File: src/rtl/eth_pkg.sv
// Shared Ethernet constants and the TX sequencer state encoding.
// No logic here; imported by the TX controller and the CRC helper.
package eth_pkg;

    typedef enum logic [2:0] {
        ST_IDLE,
        ST_PREAMBLE,
        ST_SFD,
        ST_DATA,
        ST_PAD,
        ST_FCS,
        ST_IFG
    } tx_state_e;

    localparam logic [7:0]  ETH_PREAMBLE = 8'h55;
    localparam logic [7:0]  ETH_SFD      = 8'hD5;
    localparam logic [31:0] CRC32_POLY   = 32'hEDB88320;
    localparam logic [31:0] CRC32_INIT   = 32'hFFFFFFFF;
    localparam int          BYTE_CNT_W   = 11;

endpackage

File: src/rtl/eth_frame_tx_ctrl_if.sv
// Payload-in / wire-byte-out bundle of the Ethernet TX sequencer plus its status pulses.
// master = payload source and wire sink, slave = the sequencer.
interface eth_frame_tx_ctrl_if;

    logic       s_tvalid;
    logic       s_tready;
    logic [7:0] s_tdata;
    logic       s_tlast;
    logic       m_tvalid;
    logic [7:0] m_tdata;
    logic       busy;
    logic       frame_done;
    logic       underrun;

    modport master (
        output s_tvalid, s_tdata, s_tlast,
        input  s_tready, m_tvalid, m_tdata, busy, frame_done, underrun
    );

    modport slave (
        input  s_tvalid, s_tdata, s_tlast,
        output s_tready, m_tvalid, m_tdata, busy, frame_done, underrun
    );

endinterface

File: src/rtl/crc32_d8.sv
// IEEE 802.3 CRC32 (reflected), one byte per call; purely combinational, no handshake.
// Returns the running register, not its complement; callers invert for the FCS.
module crc32_d8
    import eth_pkg::*;
(
    input  logic [31:0] crc_in,
    input  logic [7:0]  data_in,
    output logic [31:0] crc_out
);

    logic [31:0] c;

    always_comb begin
        c = crc_in ^ {24'h000000, data_in};
        for (int i = 0; i < 8; i++) begin
            c = c[0] ? ((c >> 1) ^ CRC32_POLY) : (c >> 1);
        end
        crc_out = c;
    end

endmodule

File: src/rtl/eth_frame_tx_ctrl.sv
// Ethernet TX sequencer: preamble, SFD, payload, pad, FCS, IFG; one wire byte per clk, output one cycle behind state.
// Payload is pulled only in DATA (s_tready from state); a missing byte there aborts the frame as underrun.
module eth_frame_tx_ctrl
    import eth_pkg::*;
#(
    parameter int PREAMBLE_LEN = 7,
    parameter int MIN_FRAME    = 60,
    parameter int IFG_BYTES    = 12
) (
    input  logic                clk,
    input  logic                rst,
    eth_frame_tx_ctrl_if.slave  bus
);

    localparam logic [7:0]            PRE_LAST = 8'(PREAMBLE_LEN - 1);
    localparam logic [7:0]            IFG_LAST = 8'(IFG_BYTES - 1);
    localparam logic [7:0]            FCS_LAST = 8'd3;
    localparam logic [BYTE_CNT_W-1:0] MIN_CNT  = BYTE_CNT_W'(MIN_FRAME);
    localparam logic [BYTE_CNT_W-1:0] CNT_MAX  = '1;

    tx_state_e             state_q, state_d;
    logic [7:0]            phase_q, phase_d;
    logic [BYTE_CNT_W-1:0] byte_cnt_q, byte_cnt_d;
    logic [31:0]           crc_q, crc_d;
    logic                  m_tvalid_q, m_tvalid_d;
    logic [7:0]            m_tdata_q, m_tdata_d;
    logic                  frame_done_q, frame_done_d;
    logic                  underrun_q, underrun_d;

    logic [7:0]            crc_byte;
    logic [31:0]           crc_next;
    logic [31:0]           crc_inv;
    logic [7:0]            fcs_byte;
    logic [BYTE_CNT_W-1:0] cnt_inc;

    // PAD feeds zeros into the CRC, DATA feeds the payload byte
    assign crc_byte = (state_q == ST_DATA) ? bus.s_tdata : 8'h00;
    assign crc_inv  = ~crc_q;
    assign fcs_byte = crc_inv[{phase_q[1:0], 3'b000} +: 8];
    assign cnt_inc  = (byte_cnt_q == CNT_MAX) ? CNT_MAX : byte_cnt_q + 1'b1;

    crc32_d8 u_crc32_d8 (
        .crc_in  (crc_q),
        .data_in (crc_byte),
        .crc_out (crc_next)
    );

    always_comb begin
        state_d      = state_q;
        phase_d      = phase_q;
        byte_cnt_d   = byte_cnt_q;
        crc_d        = crc_q;
        m_tvalid_d   = 1'b0;
        m_tdata_d    = 8'h00;
        frame_done_d = 1'b0;
        underrun_d   = 1'b0;

        case (state_q)
            ST_IDLE: begin
                phase_d = 8'd0;
                if (bus.s_tvalid) state_d = ST_PREAMBLE;
            end
            ST_PREAMBLE: begin
                m_tvalid_d = 1'b1;
                m_tdata_d  = ETH_PREAMBLE;
                phase_d    = phase_q + 8'd1;
                if (phase_q == PRE_LAST) begin
                    phase_d = 8'd0;
                    state_d = ST_SFD;
                end
            end
            ST_SFD: begin
                m_tvalid_d = 1'b1;
                m_tdata_d  = ETH_SFD;
                crc_d      = CRC32_INIT;
                byte_cnt_d = '0;
                state_d    = ST_DATA;
            end
            ST_DATA: begin
                if (bus.s_tvalid) begin
                    m_tvalid_d = 1'b1;
                    m_tdata_d  = bus.s_tdata;
                    crc_d      = crc_next;
                    byte_cnt_d = cnt_inc;
                    if (bus.s_tlast) begin
                        phase_d = 8'd0;
                        state_d = (cnt_inc < MIN_CNT) ? ST_PAD : ST_FCS;
                    end
                end else begin
                    underrun_d = 1'b1;
                    phase_d    = 8'd0;
                    state_d    = ST_IFG;
                end
            end
            ST_PAD: begin
                m_tvalid_d = 1'b1;
                m_tdata_d  = 8'h00;
                crc_d      = crc_next;
                byte_cnt_d = cnt_inc;
                if (cnt_inc >= MIN_CNT) begin
                    phase_d = 8'd0;
                    state_d = ST_FCS;
                end
            end
            ST_FCS: begin
                m_tvalid_d = 1'b1;
                m_tdata_d  = fcs_byte;
                phase_d    = phase_q + 8'd1;
                if (phase_q == FCS_LAST) begin
                    frame_done_d = 1'b1;
                    phase_d      = 8'd0;
                    state_d      = ST_IFG;
                end
            end
            ST_IFG: begin
                phase_d = phase_q + 8'd1;
                if (phase_q == IFG_LAST) begin
                    phase_d = 8'd0;
                    state_d = ST_IDLE;
                end
            end
            default: begin
                phase_d = 8'd0;
                state_d = ST_IDLE;
            end
        endcase
    end

    always_ff @(posedge clk) begin
        if (rst) begin
            state_q      <= ST_IDLE;
            phase_q      <= 8'd0;
            byte_cnt_q   <= '0;
            crc_q        <= CRC32_INIT;
            m_tvalid_q   <= 1'b0;
            m_tdata_q    <= 8'h00;
            frame_done_q <= 1'b0;
            underrun_q   <= 1'b0;
        end else begin
            state_q      <= state_d;
            phase_q      <= phase_d;
            byte_cnt_q   <= byte_cnt_d;
            crc_q        <= crc_d;
            m_tvalid_q   <= m_tvalid_d;
            m_tdata_q    <= m_tdata_d;
            frame_done_q <= frame_done_d;
            underrun_q   <= underrun_d;
        end
    end

    assign bus.s_tready   = (state_q == ST_DATA);
    assign bus.busy       = (state_q != ST_IDLE);
    assign bus.m_tvalid   = m_tvalid_q;
    assign bus.m_tdata    = m_tdata_q;
    assign bus.frame_done = frame_done_q;
    assign bus.underrun   = underrun_q;

endmodule

File: src/flat_wrapper.sv
// flat-port wrapper written by rule: the top's interface ports become plain ports
module eth_frame_tx_ctrl_flat import eth_pkg::*;
#(
    parameter int PREAMBLE_LEN = 7,
    parameter int MIN_FRAME    = 60,
    parameter int IFG_BYTES    = 12
)
  (clk, rst, bus_s_tvalid, bus_s_tdata, bus_s_tlast, bus_s_tready, bus_m_tvalid, bus_m_tdata, bus_busy, bus_frame_done, bus_underrun);
  eth_frame_tx_ctrl_if bus_i ();
  input  logic clk;
  input  logic rst;
  input wire logic [$bits(bus_i.s_tvalid)-1:0] bus_s_tvalid;
  input wire logic [$bits(bus_i.s_tdata)-1:0] bus_s_tdata;
  input wire logic [$bits(bus_i.s_tlast)-1:0] bus_s_tlast;
  output wire logic [$bits(bus_i.s_tready)-1:0] bus_s_tready;
  output wire logic [$bits(bus_i.m_tvalid)-1:0] bus_m_tvalid;
  output wire logic [$bits(bus_i.m_tdata)-1:0] bus_m_tdata;
  output wire logic [$bits(bus_i.busy)-1:0] bus_busy;
  output wire logic [$bits(bus_i.frame_done)-1:0] bus_frame_done;
  output wire logic [$bits(bus_i.underrun)-1:0] bus_underrun;
  assign bus_i.s_tvalid = bus_s_tvalid;
  assign bus_i.s_tdata = bus_s_tdata;
  assign bus_i.s_tlast = bus_s_tlast;
  assign bus_s_tready = bus_i.s_tready;
  assign bus_m_tvalid = bus_i.m_tvalid;
  assign bus_m_tdata = bus_i.m_tdata;
  assign bus_busy = bus_i.busy;
  assign bus_frame_done = bus_i.frame_done;
  assign bus_underrun = bus_i.underrun;
  eth_frame_tx_ctrl #(.PREAMBLE_LEN(PREAMBLE_LEN), .MIN_FRAME(MIN_FRAME), .IFG_BYTES(IFG_BYTES)) u_core (.clk(clk), .rst(rst), .bus(bus_i));
endmodule
File: config.mk
export PLATFORM = asap7
export DESIGN_NAME = eth_frame_tx_ctrl_flat
export DESIGN_NICKNAME = d
export VERILOG_FILES = /design/src/rtl/eth_pkg.sv /design/src/rtl/eth_frame_tx_ctrl_if.sv /design/src/rtl/crc32_d8.sv /design/src/rtl/eth_frame_tx_ctrl.sv /design/src/flat_wrapper.sv
export SDC_FILE = /design/constraint.sdc
export NUM_CORES = 1
export LEC_CHECK = 0
export BUFFER_PORTS_ARGS = -buffer_cell BUFx2_ASAP7_75t_R
export CELL_PAD_IN_SITES_DETAIL_PLACEMENT = 2
export CELL_PAD_IN_SITES_GLOBAL_PLACEMENT = 2
export CORE_MARGIN = 2
export CORE_UTILIZATION = 41
export CORNER = TC
export CTS_BUF_LIST = BUFx4_ASAP7_75t_R BUFx8_ASAP7_75t_R BUFx16f_ASAP7_75t_R
export CTS_CLUSTER_SIZE = 8
export DETAILED_ROUTE_END_ITERATION = 10
export PLACE_DENSITY = 0.91
export RECOVER_POWER = 100
export SLEW_MARGIN = 20
export SYNTH_ARGS = -nofsm -noshare
export SYNTH_HDL_FRONTEND = slang
export SYNTH_HIERARCHICAL = 1
export SYNTH_MINIMUM_KEEP_SIZE = 0
export SYNTH_SLANG_ARGS = --single-unit
File: constraint.sdc
# times in ps, capacitances in fF
create_clock -name clk -period 431 [get_ports clk]
set_input_delay 64.65 -clock clk [delete_from_list [all_inputs] [get_ports clk]]
set_output_delay 64.65 -clock clk [all_outputs]
set_load 1 [all_outputs]
==> results of run 1 <==
-- synthesized netlist by cell type, types with 11 or more instances --
master    instances  area share [%]
AND2x2           15             2.0
AND3x1           17             2.2
AO21x1           19             2.5
AO32x1           16             2.8
BUFx2            33             3.6
DFFHQNx1         65              28
INVx1            66             4.3
NAND2x1          55             7.2
NOR2x1           28             3.6
OA211x2          17             3.0
OA21x2           22             3.3
OAI22x1          34             7.4
OR3x1            15             2.0
XNOR2x1          11             2.9
XNOR2x2          55              13
-- per-layer routing --
| layer | share of wire [%] | vias up | routed length [um] |
|---|---|---|---|
| M5 | 2.2 | 0 | 36 |
| M7 | 0 | - | 0 |
| M1 | - | 1799 | - |
| M4 | 5.2 | 24 | 85 |
| M3 | 53 | 185 | 869 |
| M6 | 0 | 0 | 0 |
| M2 | 39 | 2772 | 645 |
-- power breakdown --
part / internal [mW] / switching [mW] / leakage, nW
combinational: 0.175 / 0.201 / 55.0
clock: 0.0809 / 0.0650 / 2.46
sequential: 0.204 / 0.00890 / 14.0
-- layout by cell type (no fill, tap or decap), drive strengths merged --
cell / instances
NOR2: 28
DFFHQN: 65
AND2: 15
OR3: 15
NAND2: 55
OAI22: 34
OA31: 1
AO221: 1
AOI22: 1
AND4: 7
AND5: 4
AO32: 16
AO22: 3
OR2: 9
OA211: 17
XOR2: 9
INV: 67
BUF: 51
AO21: 19
XNOR2: 66
OA21: 22
OR5: 1
AND3: 17
AOI21: 5
AOI211: 2
NOR3: 3
OA22: 2
OAI21: 6
OR4: 6
-- worst max-delay path by stage --
stage          slack, ps                               from                              to  cells after the start
3_5_place_dp          41     u_core/state_q[0]$_SDFFE_PP0P_   u_core/crc_q[18]$_SDFFE_PP1P_                      9
3_3_place_gp          51  u_core/byte_cnt_q[3]$_SDFFE_PP0P_  u_core/phase_q[3]$_SDFFE_PP0P_                      6
5_1_grt               18     u_core/state_q[2]$_SDFFE_PP0P_   u_core/crc_q[24]$_SDFFE_PP1P_                      6
6_report              27     u_core/state_q[2]$_SDFFE_PP0P_   u_core/crc_q[24]$_SDFFE_PP1P_                      6
2_1_floorplan         21     u_core/state_q[2]$_SDFFE_PP0P_   u_core/crc_q[18]$_SDFFE_PP1P_                     11
4_1_cts               41     u_core/state_q[0]$_SDFFE_PP0P_   u_core/crc_q[18]$_SDFFE_PP1P_                      9
-- flip-flops by register name, summed over array words and instances (netlist names) --
name and count:
u_core/bus.frame_done 1, u_core/state_q 3, u_core/bus.m_tdata 8, u_core/byte_cnt_q 11, u_core/crc_q 32, u_core/bus.underrun 1, u_core/phase_q 8, u_core/bus.m_tvalid 1
-- cells by family (layout without fill, tap and decap cells) --
family | after synthesis | count (layout) | synth area share, %
XOR/XNOR | 75 | 75 | 18.13
flip-flops | 65 | 65 | 28.20
AO/OA/AOI/OAI | 129 | 129 | 23.12
buffers and inverters | 104 | 118 | 8.785
AND/OR/NAND/NOR | 160 | 160 | 21.76
-- worst reg2reg max path, stage delays in order, from the launching register on --
cell and delay [ps]:
DFFHQNx1 94, BUFx2 54, NOR2x1 29, AOI21x1 52
BUFx3 83, OAI22x1 58, NAND2x1 18
-- final cells by class --
class,instances,share of cell area (%)
multi-input cells,364,59.16
flip-flops and latches,65,26.47
inverters,66,4.031
repair buffers,36,3.848
clock inverters,1,0.1018
well taps,92,3.746
clock buffers,15,2.647
==> flow_metrics.env, run 1 <==
export IMPL_drive_gt1_share_pct=34.00
export IMPL_tightest_slew_ps=195.9
export IMPL_crit_chain="BUFx2, NOR2x1, AOI21x1, BUFx3, OAI22x1, NAND2x1"
export IMPL_crit_fanout=32
export IMPL_synthFlopType="DFFHQNx1"
export IMPL_grt_busiest_layer="M3"
export IMPL_final_seq_area_um2=18.95
export IMPL_die_x_um=16.80
export IMPL_synth_seq_cells=65
export IMPL_finalPower_mw=0.7346
export IMPL_hold_viol=0
export IMPL_critical_path_top_delay_family="buffers and inverters"
export IMPL_drcViolationCount=0
export IMPL_diodes=0
export IMPL_dpl_hpwl_um=1214
export IMPL_clk_path_buf_depth=2
export IMPL_setup_viol=0
export IMPL_fin_cells=639
export IMPL_pre_cts_slack_ps=40.60
export IMPL_rows=46
export IMPL_hold_path_depth=2
export IMPL_ant_nets=0
export IMPL_cts_num_sinks=65
export IMPL_wirelength_um=1636
export IMPL_multi_input_area_um2=42.37
export IMPL_netlist_area_um2=67.21
export IMPL_use_m4_pct=1.137
export IMPL_finalCritPeriodShare_pct=93.83
export IMPL_gp_congestion=0.5662
export IMPL_finClkSkew_ps=4.761
export IMPL_layout_min_cycle_time_ps=404.4
export IMPL_status="finished clean"
export IMPL_ys_seq_area_share_pct=28.20
export IMPL_fillCellCount=987
export IMPL_start_kind="flip-flop"
export IMPL_start_util_pct=42.47
export IMPL_first_pass_iters=3
export IMPL_leakage_nw=71.51
export IMPL_whs_ps=35.01
export IMPL_io_buffers=24
export IMPL_r2r_start="u_core/state_q[2]$_SDFFE_PP0P_"
export IMPL_placed_area_um2=69.77
export IMPL_max_freq_ghz=2.473
export IMPL_cp_data_arrival_time_ps=450
export IMPL_syn_inst=533
export IMPL_core_area_um2=158.3
export IMPL_drt_iter0_drc=80
export IMPL_htreeDepth=3
export IMPL_drt_wirelength_per_cell_um=2.560
export IMPL_powerDensity_mw_per_mm2=10260
export IMPL_grt_pass1_wl_um=2532
export IMPL_cts_tree="built"
export IMPL_yosysWarningCount=34
export IMPL_reg2reg_slack_ps=27
export IMPL_grt_max_degree=33
export IMPL_slew_violations=0
export IMPL_clock_root_buffer="BUFx4"
export IMPL_clk_latency_ps=63
export IMPL_pin_count=25
export IMPL_overflow=0
export IMPL_clk_pin_slew_ps=22
export IMPL_crit_path_end_kind="flip-flop"
export IMPL_cts_buffers=9
export IMPL_holdCritPathClass="input pin to flip-flop"
export IMPL_min_delay_start="rst"
export IMPL_async_flop_share_pct=0
export IMPL_min_to="u_core/byte_cnt_q[10]$_SDFFE_PP0P_"
export IMPL_area_growth_pct=6.551
export IMPL_r2r_end="u_core/crc_q[24]$_SDFFE_PP1P_"
export IMPL_fin_util_pct=45.25
export IMPL_design_area_um2=71.62
export IMPL_crit_buf_inv=2
export IMPL_slowest_delay_ps=94
export IMPL_grtUsagem3_pct=15.46
export IMPL_path_class="flip-flop to flip-flop"
export IMPL_die_area_um2=282.3
export IMPL_cts_resized=0
export IMPL_die_y_um=16.80
export IMPL_max_vdd_ir_drop_v=0.002332
export IMPL_relSlewSlack_pct=38.78
export IMPL_max_cap_viol_count=0
export IMPL_crit_required_ps=476
export IMPL_vias_per_cell=7.480
export IMPL_avgSynthCellArea_um2=0.1261
export IMPL_reg2reg_depth=6
export IMPL_synth_cell_type_count=35
export IMPL_timing_setup_tns_ps=0
export IMPL_postCtsSetupRepairBufs=0
export IMPL_nets=554
export IMPL_dp_cells=623
export IMPL_postCtsHoldBufs=0
export IMPL_grt_setup_unrepaired="no"
export IMPL_cp_slowest_cell="DFFHQNx1"
export IMPL_track_usage_pct=7.041
export IMPL_vias=4780
export IMPL_grt_pass1_vias=4689
export IMPL_grt_util_m2_pct=15.03
export IMPL_worst_slack_ps=26.59
export IMPL_syn_nets=545
No activity file was read; power rests on OpenSTA's default activity.
==> run 2: changes to the inputs <==
--- a/config.mk
+++ b/config.mk
@@ -15,5 +15,5 @@
 export CTS_CLUSTER_SIZE = 8
 export DETAILED_ROUTE_END_ITERATION = 10
-export PLACE_DENSITY = 0.91
+export PLACE_DENSITY = 0.89
 export RECOVER_POWER = 100
 export SLEW_MARGIN = 20
==> constraint.sdc (replaced) <==
# times in ps, capacitances in fF
create_clock -name clk -period 431 [get_ports clk]
set_input_delay 43.1 -clock clk [delete_from_list [all_inputs] [get_ports clk]]
set_output_delay 43.1 -clock clk [all_outputs]
set_load 1 [all_outputs]
==> flow_metrics.env, run 2 (synthesis results as in run 1) <==
export IMPL_status="finished clean"
export IMPL_grt_max_degree=37
export IMPL_dpl_hpwl_um=1131
export IMPL_fin_cells=636
export IMPL_nets=551
export IMPL_clk_path_buf_depth=2
export IMPL_max_vdd_ir_drop_v=0.002504
export IMPL_area_growth_pct=6.030
export IMPL_mostFrequentLayoutCells="65 x INVx1, 65 x DFFHQNx1, 55 x NAND2x1, 55 x XNOR2x2, 34 x OAI22x1"
export IMPL_first_pass_iters=4
export IMPL_start_kind="flip-flop"
export IMPL_slew_violations=0
export IMPL_slowest_delay_ps=89
export IMPL_leakage_nw=71.01
export IMPL_whs_ps=13.09
export IMPL_postCtsSetupRepairBufs=0
export IMPL_io_buffers=24
export IMPL_crit_fanout=32
export IMPL_postCtsHoldBufs=0
export IMPL_track_usage_pct=6.768
export IMPL_cts_buffers=9
export IMPL_largest_register="u_core/crc_q"
export IMPL_placed_area_um2=69.56
export IMPL_max_cap_viol_count=0
export IMPL_overflow=0
export IMPL_holdCritPathClass="input pin to flip-flop"
export IMPL_finalCritPeriodShare_pct=92.80
export IMPL_wirelength_um=1574
export IMPL_die_x_um=16.80
export IMPL_powerDensity_mw_per_mm2=10160
export IMPL_top_regs="u_core/crc_q (32), u_core/byte_cnt_q (11)"
export IMPL_pre_cts_slack_ps=43.25
export IMPL_cts_resized=0
export IMPL_die_y_um=16.80
export IMPL_rows=46
export IMPL_clk_latency_ps=64
export IMPL_htreeDepth=3
export IMPL_worst_slack_ps=31.04
export IMPL_largest_reg_flops=32
export IMPL_grt_pass1_wl_um=2448
export IMPL_crit_required_ps=480
export IMPL_vias=4780
export IMPL_cp_data_arrival_time_ps=449
export IMPL_dp_cells=620
export IMPL_relSlewSlack_pct=46.90
export IMPL_ant_nets=0
export IMPL_clock_root_buffer="BUFx4"
export IMPL_hold_viol=0
export IMPL_drcViolationCount=0
export IMPL_drt_iter0_drc=109
export IMPL_diodes=0
export IMPL_design_area_um2=71.27
export IMPL_cts_tree="built"
export IMPL_grt_setup_unrepaired="no"
export IMPL_start_util_pct=42.47
export IMPL_finClkSkew_ps=4.155
export IMPL_cts_num_sinks=65
export IMPL_drt_wirelength_per_cell_um=2.475
export IMPL_tightest_slew_ps=169.9
export IMPL_max_freq_ghz=2.500
export IMPL_path_class="flip-flop to flip-flop"
export IMPL_core_area_um2=158.3
export IMPL_crit_path_end_kind="flip-flop"
export IMPL_layout_min_cycle_time_ps=400.0
export IMPL_crit_chain="BUFx2, AND2x2, AOI21x1, BUFx3, OAI22x1, NAND2x1"
export IMPL_grt_pass1_vias=4539
export IMPL_fillCellCount=983
export IMPL_timing_setup_tns_ps=0
export IMPL_clk_pin_slew_ps=22
export IMPL_setup_viol=0
export IMPL_gp_congestion=0.5685
export IMPL_pin_count=25
export IMPL_vias_per_cell=7.516
export IMPL_drive_gt1_share_pct=33.82
export IMPL_die_area_um2=282.3
export IMPL_cp_slowest_cell="DFFHQNx1"
-- run 2: worst paths after layout --
check,slack (ps),cells past startpoint,to,from
setup / recovery,31,6,u_core/crc_q[10]$_SDFFE_PP1P_,u_core/state_q[2]$_SDFFE_PP0P_
hold / removal,13,2,u_core/byte_cnt_q[10]$_SDFFE_PP0P_,rst
setup reg to reg,31,6,u_core/crc_q[10]$_SDFFE_PP1P_,u_core/state_q[2]$_SDFFE_PP0P_
hold reg to reg,73,3,u_core/crc_q[26]$_SDFFE_PP1P_,u_core/crc_q[26]$_SDFFE_PP1P_
-- run 2: per-stage QoR --
step           power [mW]  utilization (%)
2_1_floorplan      0.5515                -
3_3_place_gp       0.5900            43.95
3_5_place_dp       0.5941            43.95
4_1_cts            0.7252            45.07
5_1_grt            0.7466            45.03
6_report           0.7237            45.03
-- run 2: final cells by class --
cell class	count	area, um2	share of cell area [%]
multi-input cells	364	42.37	59.45
clock buffers	14	1.648	2.312
repair buffers	33	2.581	3.621
clock inverters	2	0.1312	0.1841
well taps	92	2.683	3.764
flip-flops and latches	65	18.95	26.60
inverters	66	2.901	4.071
-- run 2: routing by layer --
layer	global-route usage [%]	part of all wire [%]	wire length, um	up-vias
M7	0	0	0	-
M6	0	0	0	0
M5	1.917	2.2	35	0
M4	1.498	6.4	100	23
M3	13.55	49	770	219
M2	15.69	42	668	2749
M1	-	-	-	1789
-- run 2: worst max-delay path: cells and delay by family (launching register included) --
| family | cells | cell delay, ps |
|---|---|---|
| flip-flops | 1 | 89 |
| AO/OA/AOI/OAI | 2 | 81 |
| AND/OR/NAND/NOR | 2 | 59 |
| buffers and inverters | 2 | 133 |
-- run 2: where the power goes --
part	leakage, nW	switching [mW]	internal (mW)	total (mW)
clock	2.16	0.0654	0.0701	0.136
combinational	54.8	0.201	0.175	0.376
sequential	14.0	0.00831	0.204	0.212
==> run 3: changes to the inputs <==
Settings changed: CORE_UTILIZATION 41 to 42, CTS_CLUSTER_SIZE 8 to 20, HOLD_SLACK_MARGIN from default to 12.0, PLACE_DENSITY 0.89 to 0.9, SYNTH_HIERARCHICAL 1 to default, SYNTH_MINIMUM_KEEP_SIZE 0 to default.
==> flow_metrics.env, run 3 <==
export IMPL_worst_slack_ps=33.71
export IMPL_vias=5572
export IMPL_first_pass_iters=4
export IMPL_pre_cts_slack_ps=46.21
export IMPL_clock_root_buffer="BUFx4"
export IMPL_crit_buf_inv=2
export IMPL_max_cap_viol_count=0
export IMPL_synth_cell_type_count=39
export IMPL_relSlewSlack_pct=49.58
export IMPL_clk_path_buf_depth=2
export IMPL_vias_per_cell=8.122
export IMPL_start_kind="flip-flop"
export IMPL_die_y_um=17.24
export IMPL_ant_nets=0
export IMPL_netlist_area_um2=73.63
export IMPL_min_delay_start="rst"
export IMPL_timing_setup_tns_ps=0
export IMPL_clk_latency_ps=65
export IMPL_start_util_pct=43.12
export IMPL_ys_top_cells_by_area="DFFHQNx1 26%, XNOR2x2 7.4%, NAND2x1 5.7%"
export IMPL_yosysWarningCount=1
export IMPL_synthTopCellsByCount="65 x DFFHQNx1, 51 x INVx1, 48 x NAND2x1"
export IMPL_fin_util_pct=45.61
export IMPL_clk_pin_slew_ps=21
export IMPL_rows=48
export IMPL_avgSynthCellArea_um2=0.1276
export IMPL_largest_register="u_core.crc_q"
export IMPL_yosysTopAreaCell="DFFHQNx1"
export IMPL_hold_viol=0
export IMPL_r2r_start="u_core.state_q[2]$_SDFFE_PP0P_"
export IMPL_slowest_delay_ps=70
export IMPL_setup_viol=0
export IMPL_drt_iter0_drc=160
export IMPL_synth_seq_cells=65
export IMPL_cts_num_sinks=65
export IMPL_finalCritPeriodShare_pct=92.18
export IMPL_finalPower_mw=0.8535
export IMPL_fillCellCount=1038
export IMPL_tightest_slew_ps=161.3
export IMPL_critical_path_top_delay_family="compound AO/OA/AOI/OAI gates"
export IMPL_syn_inst=577
export IMPL_slew_violations=0
export IMPL_mostFrequentLayoutCells="65 x DFFHQNx1, 51 x INVx1, 48 x NAND2x1, 42 x AO21x1, 34 x XNOR2x2"
export IMPL_crit_start="u_core.state_q[2]$_SDFFE_PP0P_"
export IMPL_layout_min_cycle_time_ps=397.3
export IMPL_synthFlopType="DFFHQNx1"
export IMPL_holdCritPathClass="input pin to flip-flop"
export IMPL_max_vdd_ir_drop_v=0.003374
export IMPL_path_class="flip-flop to flip-flop"
export IMPL_dpl_hpwl_um=1415
export IMPL_cts_buffers=9
export IMPL_cp_slowest_cell="AO221x1"
export IMPL_cp_data_arrival_time_ps=457
export IMPL_core_area_um2=170.8
export IMPL_grt_pass1_vias=5376
export IMPL_max_freq_ghz=2.517
export IMPL_crit_chain="INVx1, BUFx2, AND3x1, AO221x1, NOR3x1, OA211x2, OA21x2"
export IMPL_cts_tree="built"
export IMPL_final_common_cell="DFFHQNx1"
export IMPL_io_buffers=24
export IMPL_status="finished clean"
export IMPL_gp_congestion=0.6104
export IMPL_grt_pass1_wl_um=2942
export IMPL_powerDensity_mw_per_mm2=10960
export IMPL_crit_path_end_kind="flip-flop"
export IMPL_grt_setup_unrepaired="no"
export IMPL_crit_required_ps=491
export IMPL_yosys_cell_count_top_type="DFFHQNx1"
export IMPL_wirelength_um=1916
export IMPL_diodes=0
export IMPL_top_regs="u_core.crc_q (32), u_core.byte_cnt_q (11)"
export IMPL_grt_max_degree=42
export IMPL_ys_seq_area_share_pct=25.74
export IMPL_pin_count=25
export IMPL_syn_nets=589
export IMPL_async_flop_share_pct=0
export IMPL_finClkSkew_ps=3.858
export IMPL_drt_wirelength_per_cell_um=2.793
export IMPL_die_x_um=17.24
export IMPL_track_usage_pct=7.672
export IMPL_drcViolationCount=0
export IMPL_die_area_um2=297.2
export IMPL_synth_top_area_share_pct=25.74
export IMPL_largest_reg_flops=32
export IMPL_htreeDepth=3
export IMPL_drive_gt1_share_pct=37.46
export IMPL_crit_fanout=16
export IMPL_overflow=0
export IMPL_area_growth_pct=5.782
export IMPL_cts_resized=0
export IMPL_leakage_nw=75.89
export IMPL_nets=598
[run 3: cell types whose count changed after synthesis, sizes merged, moves of 14 or more]
cell and delta:
OAI22 -34, XNOR2 -28, AO21 +23, NOR2 -18, AO22 +17, AND2 +14
INV -14
[run 3: cell type report]
cell class / instances / area [um2] / share of cell area (%)
Multi-Input combinational cell: 421 / 49.24 / 63.22
Sequential cell: 65 / 18.95 / 24.34
Timing Repair Buffer: 37 / 2.872 / 3.688
Tap cell: 96 / 2.799 / 3.594
Inverter: 52 / 2.289 / 2.939
Clock buffer: 13 / 1.618 / 2.078
Clock inverter: 2 / 0.1166 / 0.1498
[run 3: path summary, 6_finish.rpt]
| check | to | cells after the start | slack [ps] |
|---|---|---|---|
| max | u_core.state_q[0]$_SDFFE_PP0P_ | 7 | 34 |
| max reg2reg | u_core.state_q[0]$_SDFFE_PP0P_ | 7 | 34 |
| min reg2reg | u_core.crc_q[19]$_SDFFE_PP1P_ | 1 | 62 |
| min | u_core.byte_cnt_q[8]$_SDFFE_PP0P_ | 2 | 21 |
[run 3: report_power, final]
group	leakage [nW]	internal, mW	total, mW	switching (mW)
logic	59.7	0.220	0.482	0.262
clock network	2.17	0.0700	0.136	0.0658
registers	14.0	0.214	0.235	0.0215
total	75.9	0.504	0.854	0.350
[run 3: repair_timing]
item,4_1_cts,5_1_grt
hold buffers,0,1
endpoints found under the hold margin,0,1
setup buffers,0,0
[run 3: worst register-to-register path: cells and delay by family (launching register included)]
family,cells,stage delay (ps)
buf+inv,2,114
flops,1,56
compound gates,3,145
simple gates,2,79
[run 3: metrics by stage]
stage	hold WS [ps]	cell area, um2	std cells
5_1_grt	20.05	77.89	686
6_report	20.87	77.89	686
2_1_floorplan	53.52	73.63	577
3_3_place_gp	59.28	76.15	670
3_5_place_dp	61.08	76.15	670
4_1_cts	12.30	77.89	685
[run 3: cell families (layout without fill, tap and decap cells)]
kind of cell           Yosys count  count (layout)  share of synthesized area, %
AND/OR/NAND/NOR                183             183                         22.85
AO/OA/AOI/OAI                  179             179                         31.07
buffers and inverters           91             104                         7.386
flip-flops                      65              65                         25.74
XOR/XNOR                        59              59                         12.95
[run 3: routing by layer]
layer / global-route usage (%) / up-vias / routed length, um
M1: - / 2072 / -
M2: 16.17 / 3216 / 724
M3: 16.86 / 231 / 1031
M4: 2.099 / 53 / 115
M5: 1.599 / 0 / 45
M6: 0 / 0 / 0
M7: 0 / - / 0
